File: src/rtl/video_timing_drvr.sv
// video_timing_drvr: programmable H/V raster timing generator feeding pixels from a show-ahead FIFO
module video_timing_drvr #(
  parameter int PXL_W = 24,
  parameter int CNTR_W = 12,
  parameter int HS_ACTIVE_HIGH = 0,
  parameter int VS_ACTIVE_HIGH = 0,
  parameter logic [PXL_W-1:0] UFLOW_PXL = '0,
  parameter int DEF_HVALID = 1280,
  parameter int DEF_HFP = 110,
  parameter int DEF_HSYNC = 40,
  parameter int DEF_HBP = 220,
  parameter int DEF_VVALID = 720,
  parameter int DEF_VFP = 5,
  parameter int DEF_VSYNC = 5,
  parameter int DEF_VBP = 20
) (
  input  logic              clk,
  input  logic              rst,
  input  logic              drvr_en,
  input  logic [CNTR_W-1:0] cfg_hvalid,
  input  logic [CNTR_W-1:0] cfg_hfp,
  input  logic [CNTR_W-1:0] cfg_hsync,
  input  logic [CNTR_W-1:0] cfg_hbp,
  input  logic [CNTR_W-1:0] cfg_vvalid,
  input  logic [CNTR_W-1:0] cfg_vfp,
  input  logic [CNTR_W-1:0] cfg_vsync,
  input  logic [CNTR_W-1:0] cfg_vbp,
  input  logic              cfg_load,
  input  logic              ff_empty,
  input  logic [PXL_W-1:0]  ff_rdata,
  output logic              ff_rd_en,
  output logic [PXL_W-1:0]  vid_d,
  output logic              vid_de,
  output logic              vid_hs,
  output logic              vid_vs,
  output logic              sof,
  output logic              uflow,
  input  logic              uflow_clr,
  output logic              cfg_busy
);
  localparam int AW = CNTR_W + 2;
  localparam logic HS_ON = HS_ACTIVE_HIGH != 0;
  localparam logic VS_ON = VS_ACTIVE_HIGH != 0;
  localparam logic [7:0][CNTR_W-1:0] SH_RST = {
    CNTR_W'(DEF_VBP), CNTR_W'(DEF_VSYNC), CNTR_W'(DEF_VFP), CNTR_W'(DEF_VVALID),
    CNTR_W'(DEF_HBP), CNTR_W'(DEF_HSYNC), CNTR_W'(DEF_HFP), CNTR_W'(DEF_HVALID)};

  typedef enum logic [2:0] {IDLE, FP, SYNC, BP, VALID} st_t;

  // A zero-width region would break the state sequence, so it is widened to one count
  function automatic logic [AW-1:0] nz(input logic [CNTR_W-1:0] x);
    return (x == '0) ? AW'(1) : AW'(x);
  endfunction

  // Last count of FP, SYNC, BP and VALID (index 0..3) along one axis
  function automatic logic [3:0][AW-1:0] ends(input logic [CNTR_W-1:0] fp, sy, bp, va);
    logic [AW-1:0] a, b, c;
    a = nz(fp);
    b = a + nz(sy);
    c = b + nz(bp);
    return {c + nz(va) - AW'(1), c - AW'(1), b - AW'(1), a - AW'(1)};
  endfunction

  function automatic st_t nxt(input st_t s, input logic [AW-1:0] c, input logic [3:0][AW-1:0] b);
    case (s)
      FP:      return (c == b[0]) ? SYNC : FP;
      SYNC:    return (c == b[1]) ? BP : SYNC;
      BP:      return (c == b[2]) ? VALID : BP;
      VALID:   return (c == b[3]) ? FP : VALID;
      default: return FP;
    endcase
  endfunction

  st_t h_q, h_d, v_q, v_d;
  logic [AW-1:0] hc_q, hc_d, vc_q, vc_d;
  logic [7:0][CNTR_W-1:0] sh_q, sh_d;
  logic [3:0][AW-1:0] hb, vb;
  logic pend_q, pend_d, idle, hwrap, vlast, load, active;
  logic [PXL_W-1:0] vid_d_q, vid_d_d;
  logic vid_de_q, vid_de_d, vid_hs_q, vid_hs_d, vid_vs_q, vid_vs_d;
  logic sof_q, sof_d, uflow_q, uflow_d;

  assign hb = ends(sh_q[1], sh_q[2], sh_q[3], sh_q[0]);
  assign vb = ends(sh_q[5], sh_q[6], sh_q[7], sh_q[4]);

  // Raster FSMs and counters; shadow swaps only at a frame edge or while idle
  always_comb begin
    idle = h_q == IDLE;
    hwrap = hc_q == hb[3];
    vlast = vc_q == vb[3];
    load = pend_q & (idle | (hwrap & vlast));
    h_d = !drvr_en ? IDLE : idle ? FP : nxt(h_q, hc_q, hb);
    v_d = !drvr_en ? IDLE : idle ? FP : hwrap ? nxt(v_q, vc_q, vb) : v_q;
    hc_d = (!drvr_en || idle || hwrap) ? '0 : hc_q + AW'(1);
    vc_d = (!drvr_en || idle || (hwrap && vlast)) ? '0 : hwrap ? vc_q + AW'(1) : vc_q;
    sh_d = load ? {cfg_vbp, cfg_vsync, cfg_vfp, cfg_vvalid, cfg_hbp, cfg_hsync, cfg_hfp, cfg_hvalid} : sh_q;
    pend_d = cfg_load | (pend_q & ~load);
  end

  // Video outputs are computed from the current state and registered one cycle later
  always_comb begin
    active = (h_q == VALID) && (v_q == VALID);
    ff_rd_en = active & ~ff_empty;
    vid_de_d = active;
    vid_hs_d = (h_q == SYNC) ? HS_ON : ~HS_ON;
    vid_vs_d = (v_q == SYNC) ? VS_ON : ~VS_ON;
    vid_d_d = !active ? '0 : ff_empty ? UFLOW_PXL : ff_rdata;
    uflow_d = (active & ff_empty) | (uflow_q & ~uflow_clr);
    sof_d = (hc_q == '0) && (vc_q == '0) && (v_q == FP);
  end

  // Timing state registers
  always_ff @(posedge clk or posedge rst) begin
    if (rst) begin
      h_q <= IDLE;
      v_q <= IDLE;
      hc_q <= '0;
      vc_q <= '0;
      sh_q <= SH_RST;
      pend_q <= 1'b0;
    end else begin
      h_q <= h_d;
      v_q <= v_d;
      hc_q <= hc_d;
      vc_q <= vc_d;
      sh_q <= sh_d;
      pend_q <= pend_d;
    end
  end

  // Output registers
  always_ff @(posedge clk or posedge rst) begin
    if (rst) begin
      vid_d_q <= '0;
      vid_de_q <= 1'b0;
      vid_hs_q <= ~HS_ON;
      vid_vs_q <= ~VS_ON;
      sof_q <= 1'b0;
      uflow_q <= 1'b0;
    end else begin
      vid_d_q <= vid_d_d;
      vid_de_q <= vid_de_d;
      vid_hs_q <= vid_hs_d;
      vid_vs_q <= vid_vs_d;
      sof_q <= sof_d;
      uflow_q <= uflow_d;
    end
  end

  assign vid_d = vid_d_q;
  assign vid_de = vid_de_q;
  assign vid_hs = vid_hs_q;
  assign vid_vs = vid_vs_q;
  assign sof = sof_q;
  assign uflow = uflow_q;
  assign cfg_busy = pend_q;
endmodule

File: config.mk
export PLATFORM = ihp-sg13g2
export DESIGN_NAME = video_timing_drvr
export DESIGN_NICKNAME = d
export VERILOG_FILES = /design/src/rtl/video_timing_drvr.sv
export SDC_FILE = /design/constraint.sdc
export NUM_CORES = 1
export LEC_CHECK = 0
export BUFFER_PORTS_ARGS = -buffer_cell sg13g2_buf_2
export CAP_MARGIN = 20
export CORE_ASPECT_RATIO = 0.5
export CORE_MARGIN = 20
export CORE_UTILIZATION = 55
export CTS_BUF_LIST = sg13g2_buf_4
export DETAILED_ROUTE_END_ITERATION = 16
export PLACE_DENSITY = 0.77
export SLEW_MARGIN = 0
export SYNTH_ARGS = -nofsm -noshare
export SYNTH_HDL_FRONTEND = slang
export SYNTH_SLANG_ARGS = --single-unit
File: constraint.sdc
create_clock -name clk -period 4.4 [get_ports clk]
set_input_delay 0.22 -clock clk [delete_from_list [all_inputs] [get_ports clk]]
set_output_delay 0.22 -clock clk [all_outputs]
set_load 0.02 [all_outputs]
* Word-level counts from Yosys, hierarchy flattened
Index checks and enable logic that the tools add are counted.
** Word-level totals
- Input bits :: 126
- Output and inout bits :: 31
- Bits in registers :: 160
- Word-level logic and storage cells :: 114
** Cells by class
- Eq/ne operators :: 17
- $add $sub $neg :: 16
- Reductions and logical operators :: 20
- Mux-type cells :: 30
- Bitwise logic cells :: 12
** Operator list (count)
- == test 14 bit :: 8
- logical NOT 12 bit :: 8
- two-way mux 12 bit :: 8
- subtractor 14 x 1 -> 14 bit (second input constant) :: 4
- two-way mux 24 bit :: 2
- two-way mux 14 bit :: 3
- adder 13 x 12 -> 14 bit :: 2
- adder 14 x 1 -> 14 bit (second input constant) :: 2
- adder 14 x 12 -> 14 bit :: 2
- logical NOT 14 bit :: 2
- subtractor 13 x 1 -> 14 bit (second input constant) :: 2
- two-way mux 3 bit :: 9
- adder 12 x 12 -> 13 bit :: 2
- subtractor 12 x 1 -> 13 bit (second input constant) :: 2
- case mux 3 bit (4 select lines) :: 2
- == test 3 x 2 -> 1 bit (second input constant) :: 4
- AND 1 bit :: 6
- == test 3 x 1 -> 1 bit (second input constant) :: 2
- == test 3 bit (second input constant) :: 2
- logical AND 1 bit :: 4
- two-way mux 1 bit :: 4
- two-way mux 2 bit :: 2
- logical NOT 3 bit :: 1
- logical OR 1 bit :: 3
- other kinds (5) :: 9

* Longest topological paths before layout
Gate-level depths: netlist (run 1).
- Depth in word-level cells :: 13
- Mapped depth :: 36

* Least setup slack after synthesis (run 1)
OpenSTA, ideal clock, no wires.
- Path kind :: register to register
- From :: reg sh_q[20] (netlist name)
- To :: reg sh_q[9] (netlist name)
- Arrival :: 4082 ps
- Slack :: 196 ps
- Path buffers :: 16
- Setup time :: 122 ps
- Period minus slack after synthesis :: 4204 ps
- Stages on the path, launching flop included :: 37
- Cell sequence :: dfrbpq_1 -> buf_8 -> or4_1 -> buf_2 -> nor4_2 -> a21oi_1 -> buf_4 -> o21ai_1 -> and4_1 -> buf_4 -> a221oi_1 -> buf_4 -> a221oi_1 -> buf_4 -> o21ai_1 -> buf_4 -> a21o_1 -> buf_4 -> and4_1 -> buf_2 -> or2_1 -> buf_2 -> or3_1 -> a221oi_1 -> a221oi_1 -> buf_2 -> nand2b_1 -> and3_1 -> buf_2 -> or4_1 -> or4_1 -> buf_4 -> a21oi_2 -> buf_8 -> buf_16 -> buf_16 -> mux2_1
** On the way
- Word-level cells in the longest chain between the ends :: 10
** Ends and longest elaborated chain
- start, declared :: line 76 : logic [7:0][CNTR_W-1:0] sh_q, sh_d;
- start signal, assigned :: line 119 : sh_q <= SH_RST;
- start signal, assigned :: line 126 : sh_q <= sh_d;
- logical NOT 12 bit :: line 52 : return (x == '0) ? AW'(1) : AW'(x);
- two-way mux 12 bit * :: line 52
- adder 12 x 12 -> 13 bit * :: line 59 : b = a + nz(sy);
- adder 13 x 12 -> 14 bit * :: line 60 : c = b + nz(bp);
- adder 14 x 12 -> 14 bit * :: line 61 : return {c + nz(va) - AW'(1), c - AW'(1), b - AW'(1), a - AW'(1)};
- subtractor 14 x 1 -> 14 bit * :: line 61
- == test 14 bit * :: line 89 : hwrap = hc_q == hb[3];
- AND 1 bit * :: line 91 : load = pend_q & (idle | (hwrap & vlast));
- OR 1 bit * :: line 91
- AND 1 bit * :: line 91
Every way passes the cells marked *; elsewhere a longest branch is shown, timed or not.
A chain may end at the register's enable or synchronous reset.

* Worst setup path after layout (run 1)
- From :: reg sh_q[68] (netlist name)
- To :: reg sh_q[22] (netlist name)
** On the way
- Word-level cells in the longest chain between the ends :: 10
** Ends and longest elaborated chain
- logical NOT 12 bit :: line 52
- two-way mux 12 bit * :: line 52
- adder 12 x 12 -> 13 bit * :: line 59
- adder 13 x 12 -> 14 bit * :: line 60
- adder 14 x 12 -> 14 bit * :: line 61
- subtractor 14 x 1 -> 14 bit * :: line 61
- == test 14 bit * :: line 90 : vlast = vc_q == vb[3];
- AND 1 bit * :: line 91
- OR 1 bit * :: line 91
- AND 1 bit * :: line 91
Marked as above.

==> results of run 1 <==
-- worst min path at each step --
stage,start,to,slack (ns),depth (start not counted)
finish,rst,sh_q[70],0.27,3
global route,ff_rdata[22],vid_d[22],0.26,3
CTS,cfg_hbp[2],sh_q[38],0.003,3
detailed placement,sh_q[0],sh_q[0],0.31,1
global placement,uflow,uflow,0.31,2
floorplan,h_q[1],vid_hs,0.28,2
-- routing by layer --
layer   vias up  wire length, um
Metal2     8282            37800
Metal1     9270                -
Metal4        6             4970
Metal5        -               17
Metal3      778            30400
-- logic make-up after synthesis --
kind of cell    after synthesis
simple gates               1044
xor+xnor                    229
mux                         135
flops                       160
compound gates              447
buf+inv                     452
-- cell usage after synthesis, drive strengths merged, types with 37 or more instances --
| cell type | number | share of area (%) |
|---|---|---|
| nor2 | 210 | 4.8 |
| o21ai | 159 | 4.5 |
| xnor2 | 177 | 8.1 |
| a21o | 54 | 2.2 |
| or2 | 38 | 1.1 |
| buf | 328 | 10 |
| nand3 | 109 | 3.1 |
| a22oi | 49 | 1.7 |
| dfrbpq | 160 | 25 |
| xor2 | 52 | 2.4 |
| a221oi | 61 | 2.8 |
| nand4 | 45 | 1.5 |
| nor4 | 68 | 2.7 |
| and2 | 91 | 2.6 |
| nand2 | 186 | 4.3 |
| inv | 124 | 2.1 |
| mux2 | 133 | 7.6 |
| nand2b | 61 | 1.7 |
| nor2b | 37 | 1.1 |
| nor3 | 97 | 2.9 |
| a21oi | 124 | 3.6 |
-- cells in the final DEF (no fill, tap or decap), types with 17 or more instances in the layout --
cell type,n
or2_1,37
a21oi_1,116
mux2_1,133
nor3_1,92
a22oi_1,49
buf_1,322
and2_1,90
nand4_1,45
xnor2_1,177
or3_1,19
nor4_1,56
and3_1,26
nand2_1,180
a221oi_1,61
buf_8,17
or4_1,25
buf_4,51
buf_2,192
nand3_1,109
xor2_1,52
o21ai_1,159
inv_1,124
a21o_1,52
and4_1,17
dfrbpq_1,159
dlygate4sd3_1,124
nor2_1,205
nor2b_1,37
nand2b_1,61
-- power groups by stage --
stage	clock, W	sequential (W)	combinational, W
after floorplan	0	0.00221	0.00568
after global placement	0	0.00228	0.00657
after detailed placement	0	0.00228	0.00672
after CTS	0.000804	0.00226	0.00686
after global routing	0.000874	0.00228	0.00796
final	0.000810	0.00226	0.00727
-- what timing repair did --
item / 4_1_cts / 5_1_grt
pin swaps: 7 / 51
hold buffers: 121 / 3
endpoints found under the setup margin: 57 / 130
setup buffers: 9 / 62
resized for setup: 3 / 54
hold endpoints to repair: 123 / 3
-- state kept, by name (all words and copies together) (netlist names) --
register,count
vid_d,24
vc_q,14
sh_q,96
cfg_busy,1
sof,1
hc_q,14
vid_de,1
vid_vs,1
h_q,3
vid_hs,1
v_q,3
uflow,1
-- final cells by class --
class / count / area share, %
Inverter: 124 / 1.87
Sequential cell: 160 / 21.7
Multi-Input combinational cell: 1855 / 55.7
Clock buffer: 49 / 1.97
Timing Repair Buffer: 663 / 18.8
-- worst reg2reg max path: stages, from the launching register on --
cell and delay [ns]:
dfrbpq_1 0.20, nor4_2 0.24, nand4_1 0.16, buf_2 0.12
a22oi_1 0.08, buf_2 0.12, a21oi_1 0.06, a221oi_1 0.23
o21ai_1 0.17, xor2_1 0.19, buf_2 0.17, nand2_1 0.09
nor2_1 0.15, nor4_1 0.09, a221oi_1 0.30, buf_1 0.15
nand2_1 0.07, xnor2_1 0.11, nor3_1 0.23, nand3b_1 0.14
nor4_1 0.16, nand4_1 0.17, or4_1 0.23, a21oi_2 0.11
buf_8 0.12, buf_16 0.09, buf_16 0.08, mux2_1 0.17
-- metrics by stage --
step | total power (W) | worst slack (ns) | setup TNS [ns] | hold slack, ns
4_1_cts | 0.00992 | 0.00360 | 0 | 0.00259
3_5_place_dp | 0.00900 | -0.0639 | -0.782 | 0.310
2_1_floorplan | 0.00789 | 0.196 | 0 | 0.283
6_report | 0.0103 | 0.0844 | 0 | 0.273
5_1_grt | 0.0111 | -0.218 | -17.85 | 0.265
3_3_place_gp | 0.00885 | 0.0454 | 0 | 0.309
==> metrics, run 1 <==
share of post-route cells with drive strength above 1=10.8%; RSZ-0062 raised after global routing=true; Synth Net Count=2593; Ys Warns=1; Gate Count Post-Synth=2467; Arrival @ worst endpoint=4.61 ns; clock power share=7.8%; Sequential Power Share=21.9%; Reg area=7840 sq um; Antenna Violating Nets Remaining=0; final hold vios=0; WP data required=4.69 ns; failing checks=fanout limit; number of stages on the worst setup path=27; reg2reg path depth=27; Port Buf Inserts=156; Slew Limit Fails=0; count of cell types in the netlist=37; # fillers=2956; Reg clk slew, reported paths=0.04 ns; Critical Path Source=sh_q[68]; pin count of the biggest net entering global routing=17; root buf cell=buf_4; number of synthesized register bits=160; num rows=44; height of the die=210 um; Metal4 global-route usage=0.405%; via count=18300; simple-gate area share of the yosys netlist=30.1%; DR iter-0 viols=1276; TritonCTS buffer count=49; Seq/Total Area, Yosys=24.7%; CP top delay family=simple AND/OR/NAND/NOR gates; Slew @ Worst Pin=0.471 ns; drt pass-1 iters=5; vias in the first global route=17400; # setup viols final=0; top_reg_cell synth=dfrbpq_1; global route total overflow=0; Crit path largest cell delay=0.30 ns; Max-Slew Margin vs Limit=81.2%; Top Ports=157; fin nets=2979; Post-Route Utilization=64.0%; htree depth=5; antenna cells=0; Setup CP Type=reg -> reg; multi-input logic area=20200 sq um; xor-xnor portion of the synthesized cell area=10.5%; CP Launch Type=register; r2r endpoint=sh_q[22]; die width=380 um; GRT Util Overall=11.4%; Worst-Skew Late Latency=0.42 ns; Pint=0.00574 W; Metal2 usage=28.7%; CTS Buffer Depth=3; WL/cell=25.7 um; CTS tree=done; RR Startpoint=sh_q[68]; Sw Ratio=44.5%; die area=79800 sq um; DRC=0; DP Wirelength=56200 um; CTS Sinks=160; Placed Instances=2607; Sw Pwr=0.00460 W; Critical Path Sink Type=register; P&R area growth vs syn=13.8%; GPL Wtd Cong=0.507; post-synthesis mux area share=7.83%; initial antenna violation count=0; min cycle time layout=4.32 ns; maxcap violations=0; Leak=1490 nW; CP endpoint=sh_q[22]; Via density=6.43; # Taps=0; Synth Cell Area=31800 sq um; Max Fanout on Critical Path=7; first-pass GRT wire length=112000 um; pins over their fanout limit=1; VDD IR max=12.0 mV; Clock Skews=0.0186 ns; Compound-Gate Fraction of Synth Area=14.8%; Max Clock Freq=232 MHz; status=finished, violations left; Post-DP Area=32600 sq um; fin area=36200 sq um; drt total wl=73200 um; starting density of the core=56.3%; CORE AREA=56500 sq um; flop2flop setup slack=0.08 ns; min-delay worst type=in -> async; Crit path top cell by count=buf_2; Final Non-Filler Cells=2851; largest family of logic cells by synthesized area=simple AND/OR/NAND/NOR gates; CP Buf/Inv Count=7; Comb pwr share=70.3%; grt peak-use layer=Metal2; Tcrit/Tclk final=98.1%; syn_area_per_cell=12.9 sq um; Metal3 usage=17.6%; pwr dens=286 nW/um^2; slowest stage cell, crit path=a221oi_1
Note: power is estimated with default switching activity, not from simulation.
==> run 2: changes to the inputs <==
--- a/config.mk
+++ b/config.mk
@@ -10,7 +10,7 @@
 export CORE_ASPECT_RATIO = 0.5
 export CORE_MARGIN = 20
 export CORE_UTILIZATION = 55
-export CTS_BUF_LIST = sg13g2_buf_4
+export CTS_BUF_LIST = sg13g2_buf_8 sg13g2_buf_16
 export DETAILED_ROUTE_END_ITERATION = 16
 export PLACE_DENSITY = 0.77
 export SLEW_MARGIN = 0
==> run 2 against run 1 <==
The flow still finishes with violations (fanout limit). Die area is the same. Sequential share of layout area grew 0.23 points. Global-route usage shrank 0.086 points. Register-to-register slack is essentially flat. Critical path depth grew 1. Core utilization shrank 0.66 points. Wire length shrank 1.3%. Fmax grew 0.13%. Hold slack lost 0.20 ns.
==> metrics, run 2 (synthesis gave the netlist of run 1 again) <==
first-pass GRT wire length=111000 um (-1.0%); Antenna Violating Nets Remaining=0 (unchanged); DR iter-0 viols=1130 (-11%); CTS Buffer Depth=3 (unchanged); pin count of the biggest net entering global routing=17 (unchanged); Arrival @ worst endpoint=4.48 ns (-0.13 ns); RSZ-0062 raised after global routing=true; # Taps=0 (unchanged); worst hold path cell count=2; GPL Wtd Cong=0.507 (unchanged); min-delay worst type=in -> reg; # setup viols final=0 (unchanged); Sw Ratio=41.0% (-3.5 points); failing checks=fanout limit; num rows=44 (unchanged); # fillers=2960 (+0.14%); Max Clock Freq=232 MHz (+0.13%); vias in the first global route=16900 (-2.4%); WP data required=4.57 ns (-0.12 ns); CTS tree=done; # hold bufs at CTS=0 (-100%); CTS Sinks=160 (unchanged); Port Buf Inserts=156 (unchanged); VDD IR max=11.6 mV (-3.4%); final setup margin=0.0899 ns (+0.00550 ns); initial antenna violation count=0 (unchanged); fin area=35800 sq um (-1.0%); min cycle time layout=4.31 ns (-0.00550 ns); status=finished, violations left; flip-flop count of the largest register after layout=96 (unchanged); root buf cell=buf_16; drt pass-1 iters=5 (unchanged); reg2reg path depth=28 (+3.7%); Critical Path Sink Type=register; Pint=0.00700 W (+22%); slowest stage cell, crit path=or4_1; Slew @ Worst Pin=0.435 ns (-0.0366 ns); antenna cells=0 (unchanged); GRT Util Overall=11.3% (-0.086 points); global route total overflow=0 (unchanged); flop2flop setup slack=0.09 ns (about the same); Leak=1520 nW (+2.0%); Sw Pwr=0.00487 W (+5.8%); Clock Skews=0.00834 ns (-0.0103 ns); Reg clk slew, reported paths=0.02 ns (-0.02 ns); DRC=0 (unchanged); Crit path top cell by count=buf_2; hold endpoint=vid_d[8]; Sequential Power Share=19.1% (-2.8 points); die width=380 um (unchanged); CORE AREA=56500 sq um (unchanged); Reg with most FFs=sh_q; pins over their fanout limit=1 (unchanged); Crit path largest cell delay=0.24 ns (-0.06 ns); drt total wl=72300 um (-1.3%); most common cell after layout, fill and taps aside=buf_1; CP top delay family=simple AND/OR/NAND/NOR gates; fin nets=2878 (-3.4%); CP Buf/Inv Count=8 (+1); Worst-Skew Late Latency=0.29 ns (-0.13 ns); Max Fanout on Critical Path=8 (+1); share of post-route cells with drive strength above 1=11.4% (+0.58 points); TritonCTS buffer count=49 (unchanged); most frequent cells in the layout=346 x buf_1, 205 x nor2_1, 194 x buf_2, 182 x nand2_1, 177 x xnor2_1; Tcrit/Tclk final=98.0% (-0.13 points); Reg area=7840 sq um (unchanged); via count=18000 (-2.0%); Top Ports=157 (unchanged); multi-input logic area=20200 sq um (+0.23%); pwr dens=332 nW/um^2 (+16%); Max-Slew Margin vs Limit=82.7% (+1.5 points); Post-DP Area=32600 sq um (unchanged); htree depth=5 (unchanged); CP Launch Type=register; r2r endpoint=sh_q[67]; clock power share=18.7% (+11 points); P&R area growth vs syn=12.6%; pre-CTS setup slack=-0.0639 ns (unchanged); WL/cell=26.3 um (+2.3%); RR Startpoint=sh_q[22]; height of the die=210 um (unchanged); Slew Limit Fails=0 (unchanged); Via density=6.54 (+1.6%); Setup CP Type=reg -> reg; die area=79800 sq um (unchanged); starting density of the core=56.3% (unchanged); Hold Path Origin=ff_rdata[8]; DP Wirelength=56200 um (unchanged); maxcap violations=0 (unchanged); Comb pwr share=62.2% (-8.1 points); final hold vios=0 (unchanged)
[run 2: routing by layer]
metal | up-vias | global-route usage [%] | routed length [um]
Metal5 | - | 0 | 86
Metal4 | 6 | 0.642 | 5070
Metal3 | 777 | 17.6 | 30000
Metal2 | 8110 | 28.0 | 37100
Metal1 | 9079 | - | -
[run 2: worst max-delay path by stage]
stage	from	endpoint	slack (ns)	depth (start not counted)
floorplan	sh_q[20]	sh_q[9]	0.20	36
global route	sh_q[20]	sh_q[22]	-0.25	27
detailed placement	sh_q[19]	sh_q[52]	-0.06	26
CTS	sh_q[19]	sh_q[22]	0.002	27
finish	sh_q[22]	sh_q[67]	0.09	28
global placement	sh_q[19]	sh_q[51]	0.05	24
[run 2: timing repair]
item | CTS | global route
resized for setup | 9 | 41
pin swaps | 14 | 67
endpoints found under the setup margin | 87 | 130
setup buffers | 13 | 82
[run 2: through the flow]
step                utilization [%]  hold slack (ns)  cells  power [W]  TNS (ns)
floorplan                         -            0.283   2467    0.00789         0
global placement               57.6            0.309   2607    0.00885         0
detailed placement             57.6            0.310   2607    0.00900    -0.782
CTS                            61.8           0.0274   2669     0.0113         0
global route                   63.4           0.0392   2750     0.0126    -20.51
finish                         63.4           0.0755   2750     0.0119         0
[run 2: power groups by stage]
| stage | Sequential, W | Combinational (W) | Clock (W) |
|---|---|---|---|
| after global placement | 0.00228 | 0.00657 | 0 |
| after floorplan | 0.00221 | 0.00568 | 0 |
| after detailed placement | 0.00228 | 0.00672 | 0 |
| after CTS | 0.00227 | 0.00681 | 0.00223 |
| after global routing | 0.00229 | 0.00807 | 0.00229 |
| final | 0.00227 | 0.00739 | 0.00221 |
[run 2: final cells by class]
type | instances | area share, %
multi-input combinational | 1855 | 56.4
inverter | 124 | 1.88
clock buffer | 49 | 6.21
timing repair buffer | 562 | 13.6
sequential | 160 | 21.9
==> run 3: changes to the inputs <==
--- a/config.mk
+++ b/config.mk
@@ -12,7 +12,7 @@
 export CORE_UTILIZATION = 55
 export CTS_BUF_LIST = sg13g2_buf_8 sg13g2_buf_16
 export DETAILED_ROUTE_END_ITERATION = 16
-export PLACE_DENSITY = 0.77
+export PLACE_DENSITY = 0.8
 export SLEW_MARGIN = 0
 export SYNTH_ARGS = -nofsm -noshare
 export SYNTH_HDL_FRONTEND = slang
==> run 3 against run 2 <==
Highest routed layer unchanged. Critical path type unchanged. Cell area up 0.62%. The run still ends with fanout limit unresolved. Global-route usage rose by 0.24 points. Die area stayed put. Count of clock-buffer cells in the layout is the same. Clock skew grew 0.00069 ns. Via count grew 3.3%. Critical endpoint is now sh_q[84].
==> metrics, run 3 (synthesis gave the netlist of run 1 again) <==
Critical Path Sink Type=register; WL Metal2=37200 um (+0.48%); CORE AREA=56500 sq um (unchanged); htree depth=5 (unchanged); Top Ports=157 (unchanged); TritonCTS buffer count=49 (unchanged); DP Wirelength=57300 um (+2.0%); Post-Route Utilization=63.7% (+0.39 points); Reg with most FFs=sh_q; die area=79800 sq um (unchanged); WL/cell=26.8 um (+1.8%); CTS tree=done; slowest stage cell, crit path=or4_1; Sw Pwr=0.00502 W (+3.1%); fin nets=2894 (+0.56%); setup_tns=0 ns (unchanged); num rows=44 (unchanged); min-delay worst type=in -> reg; vias in the first global route=17200 (+1.3%); Final Power=0.0121 W (+1.9%); Via density=6.71 (+2.7%); pins over their fanout limit=1 (unchanged); Sequential Power Share=18.8% (-0.3 points); DRC=0 (unchanged); reg2reg path depth=29 (+3.6%); GRT Util Overall=11.5% (+0.24 points); pin count of the biggest net entering global routing=17 (unchanged); RSZ-0062 raised after global routing=true; r2r endpoint=sh_q[84]; Placed Instances=2615 (+0.31%); initial antenna violation count=0 (unchanged); clock power share=18.3% (-0.4 points); Tcrit/Tclk final=99.2% (+1.3 points); Max-Slew Margin vs Limit=84.5% (+1.8 points); first-pass GRT wire length=113000 um (+1.7%); Final Non-Filler Cells=2766 (+0.58%); most frequent cells in the layout=358 x buf_1, 205 x nor2_1, 200 x buf_2, 182 x nand2_1, 177 x xnor2_1; Crit path largest cell delay=0.24 ns (about the same); Port Buf Inserts=156 (unchanged); Sw Ratio=41.5% (+0.51 points); failing checks=fanout limit; pwr dens=336 nW/um^2 (+1.3%); starting density of the core=56.3% (unchanged); Slew @ Worst Pin=0.390 ns (-0.0453 ns); global route total overflow=0 (unchanged); Hold Path Origin=ff_rdata[21]; most common cell after layout, fill and taps aside=buf_1; maxcap violations=0 (unchanged); Max Fanout on Critical Path=8 (unchanged); # Taps=0 (unchanged); DR WL Metal3=31000 um (+3.2%); height of the die=210 um (unchanged); RR Startpoint=sh_q[22]; flip-flop count of the largest register after layout=96 (unchanged); via count=18600 (+3.3%); CTS Sinks=160 (unchanged); CTS Buffer Depth=3 (unchanged); DR iter-0 viols=1504 (+33%); drt pass-1 iters=5 (unchanged); GPL Wtd Cong=0.523 (+3.2%); Pint=0.00708 W (+1.0%); P&R area growth vs syn=13.3%; Comb pwr share=62.9% (+0.7 points); Leak=1530 nW (+0.36%); antenna cells=0 (unchanged); Slew Limit Fails=0 (unchanged); share of post-route cells with drive strength above 1=12.0% (+0.55 points); flop2flop setup slack=0.03 ns (-0.06 ns); Max Clock Freq=229 MHz (-1.3%); Antenna Violating Nets Remaining=0 (unchanged); Clock Skews=0.00903 ns (+0.000691 ns); VDD IR max=9.77 mV (-16%); Setup CP Type=reg -> reg; min cycle time layout=4.37 ns (+0.0565 ns); CP Launch Type=register; drt total wl=74000 um (+2.4%); WP data required=4.57 ns (about the same); hold endpoint=vid_d[21]; die width=380 um (unchanged); Worst-Skew Late Latency=0.30 ns (about the same); Reg clk slew, reported paths=0.02 ns (about the same); root buf cell=buf_16; status=finished, violations left; worst hold path cell count=2 (unchanged); Metal4 WL=5560 um (+9.7%); # setup viols final=0 (unchanged); final hold vios=0 (unchanged); Arrival @ worst endpoint=4.54 ns (+0.06 ns)
[run 3: changes by cell type in the layout (fill, tap and decap cells not counted), moves of 2 or more]
cell     previous run  this run
buf_16             54        56
buf_8              14        11
nor3_1             89        86
nor2b_2             0         3
buf_1             346       358
nor2b_1            37        34
a21oi_2             9        14
nor3_2              8        11
buf_2             194       200
a21oi_1           115       110
[run 3: cell type report]
| class | count | area [sq um] |
|---|---|---|
| Fill cell | 2885 | 20500 |
| Multi-Input combinational cell | 1855 | 20300 |
| Sequential cell | 160 | 7840 |
| Timing Repair Buffer | 578 | 5020 |
| Clock buffer | 49 | 2220 |
| Inverter | 124 | 677 |
[run 3: worst max-delay path by stage]
stage               endpoint  slack, ns  cells past startpoint  startpoint
global placement    sh_q[21]       0.03                     24    sh_q[22]
global route        sh_q[49]      -0.16                     29    sh_q[22]
detailed placement  sh_q[21]      -0.11                     24    sh_q[22]
CTS                 sh_q[95]      0.005                     26    sh_q[22]
finish              sh_q[84]       0.03                     29    sh_q[22]
floorplan            sh_q[9]       0.20                     36    sh_q[20]
[run 3: power groups by stage]
stage          sequential, W  clock (W)  combinational, W
2_1_floorplan        0.00221          0           0.00568
3_3_place_gp         0.00228          0           0.00665
3_5_place_dp         0.00228          0           0.00684
4_1_cts              0.00227    0.00221           0.00695
5_1_grt              0.00229    0.00228           0.00825
6_report             0.00228    0.00221           0.00761
[run 3: layer usage]
| layer | share of wire [%] | vias up | global-route usage (%) |
|---|---|---|---|
| Metal1 | - | 9110 | - |
| Metal2 | 50 | 8456 | 29.0 |
| Metal3 | 42 | 972 | 18.0 |
| Metal4 | 7.5 | 22 | 0.279 |
| Metal5 | 0.27 | - | 0.0470 |
[run 3: worst max-delay path: cells and delay by family, from the launching register on]
kind,cells,cell delay [ns]
AND/OR/NAND/NOR,12,1.89
flip-flops,1,0.20
AO/OA/AOI/OAI,6,0.74
buffers and inverters,9,1.05
multiplexers,2,0.37
[run 3: what timing repair did]
item / in CTS / in global routing
resized for setup: 8 / 52
setup endpoints to repair: 90 / 124
pin swaps: 4 / 106
gates cloned: 0 / 0
hold buffers: 0 / 0
setup buffers: 6 / 96
[run 3: per-stage QoR]
step / worst slack [ns] / hold WS, ns / instance area [sq um]
2_1_floorplan: 0.196 / 0.283 / 31800
3_3_place_gp: 0.0286 / 0.313 / 32700
3_5_place_dp: -0.113 / 0.313 / 32700
4_1_cts: 0.00505 / 0.0306 / 35000
5_1_grt: -0.162 / 0.0172 / 36000
6_report: 0.0333 / 0.0709 / 36000
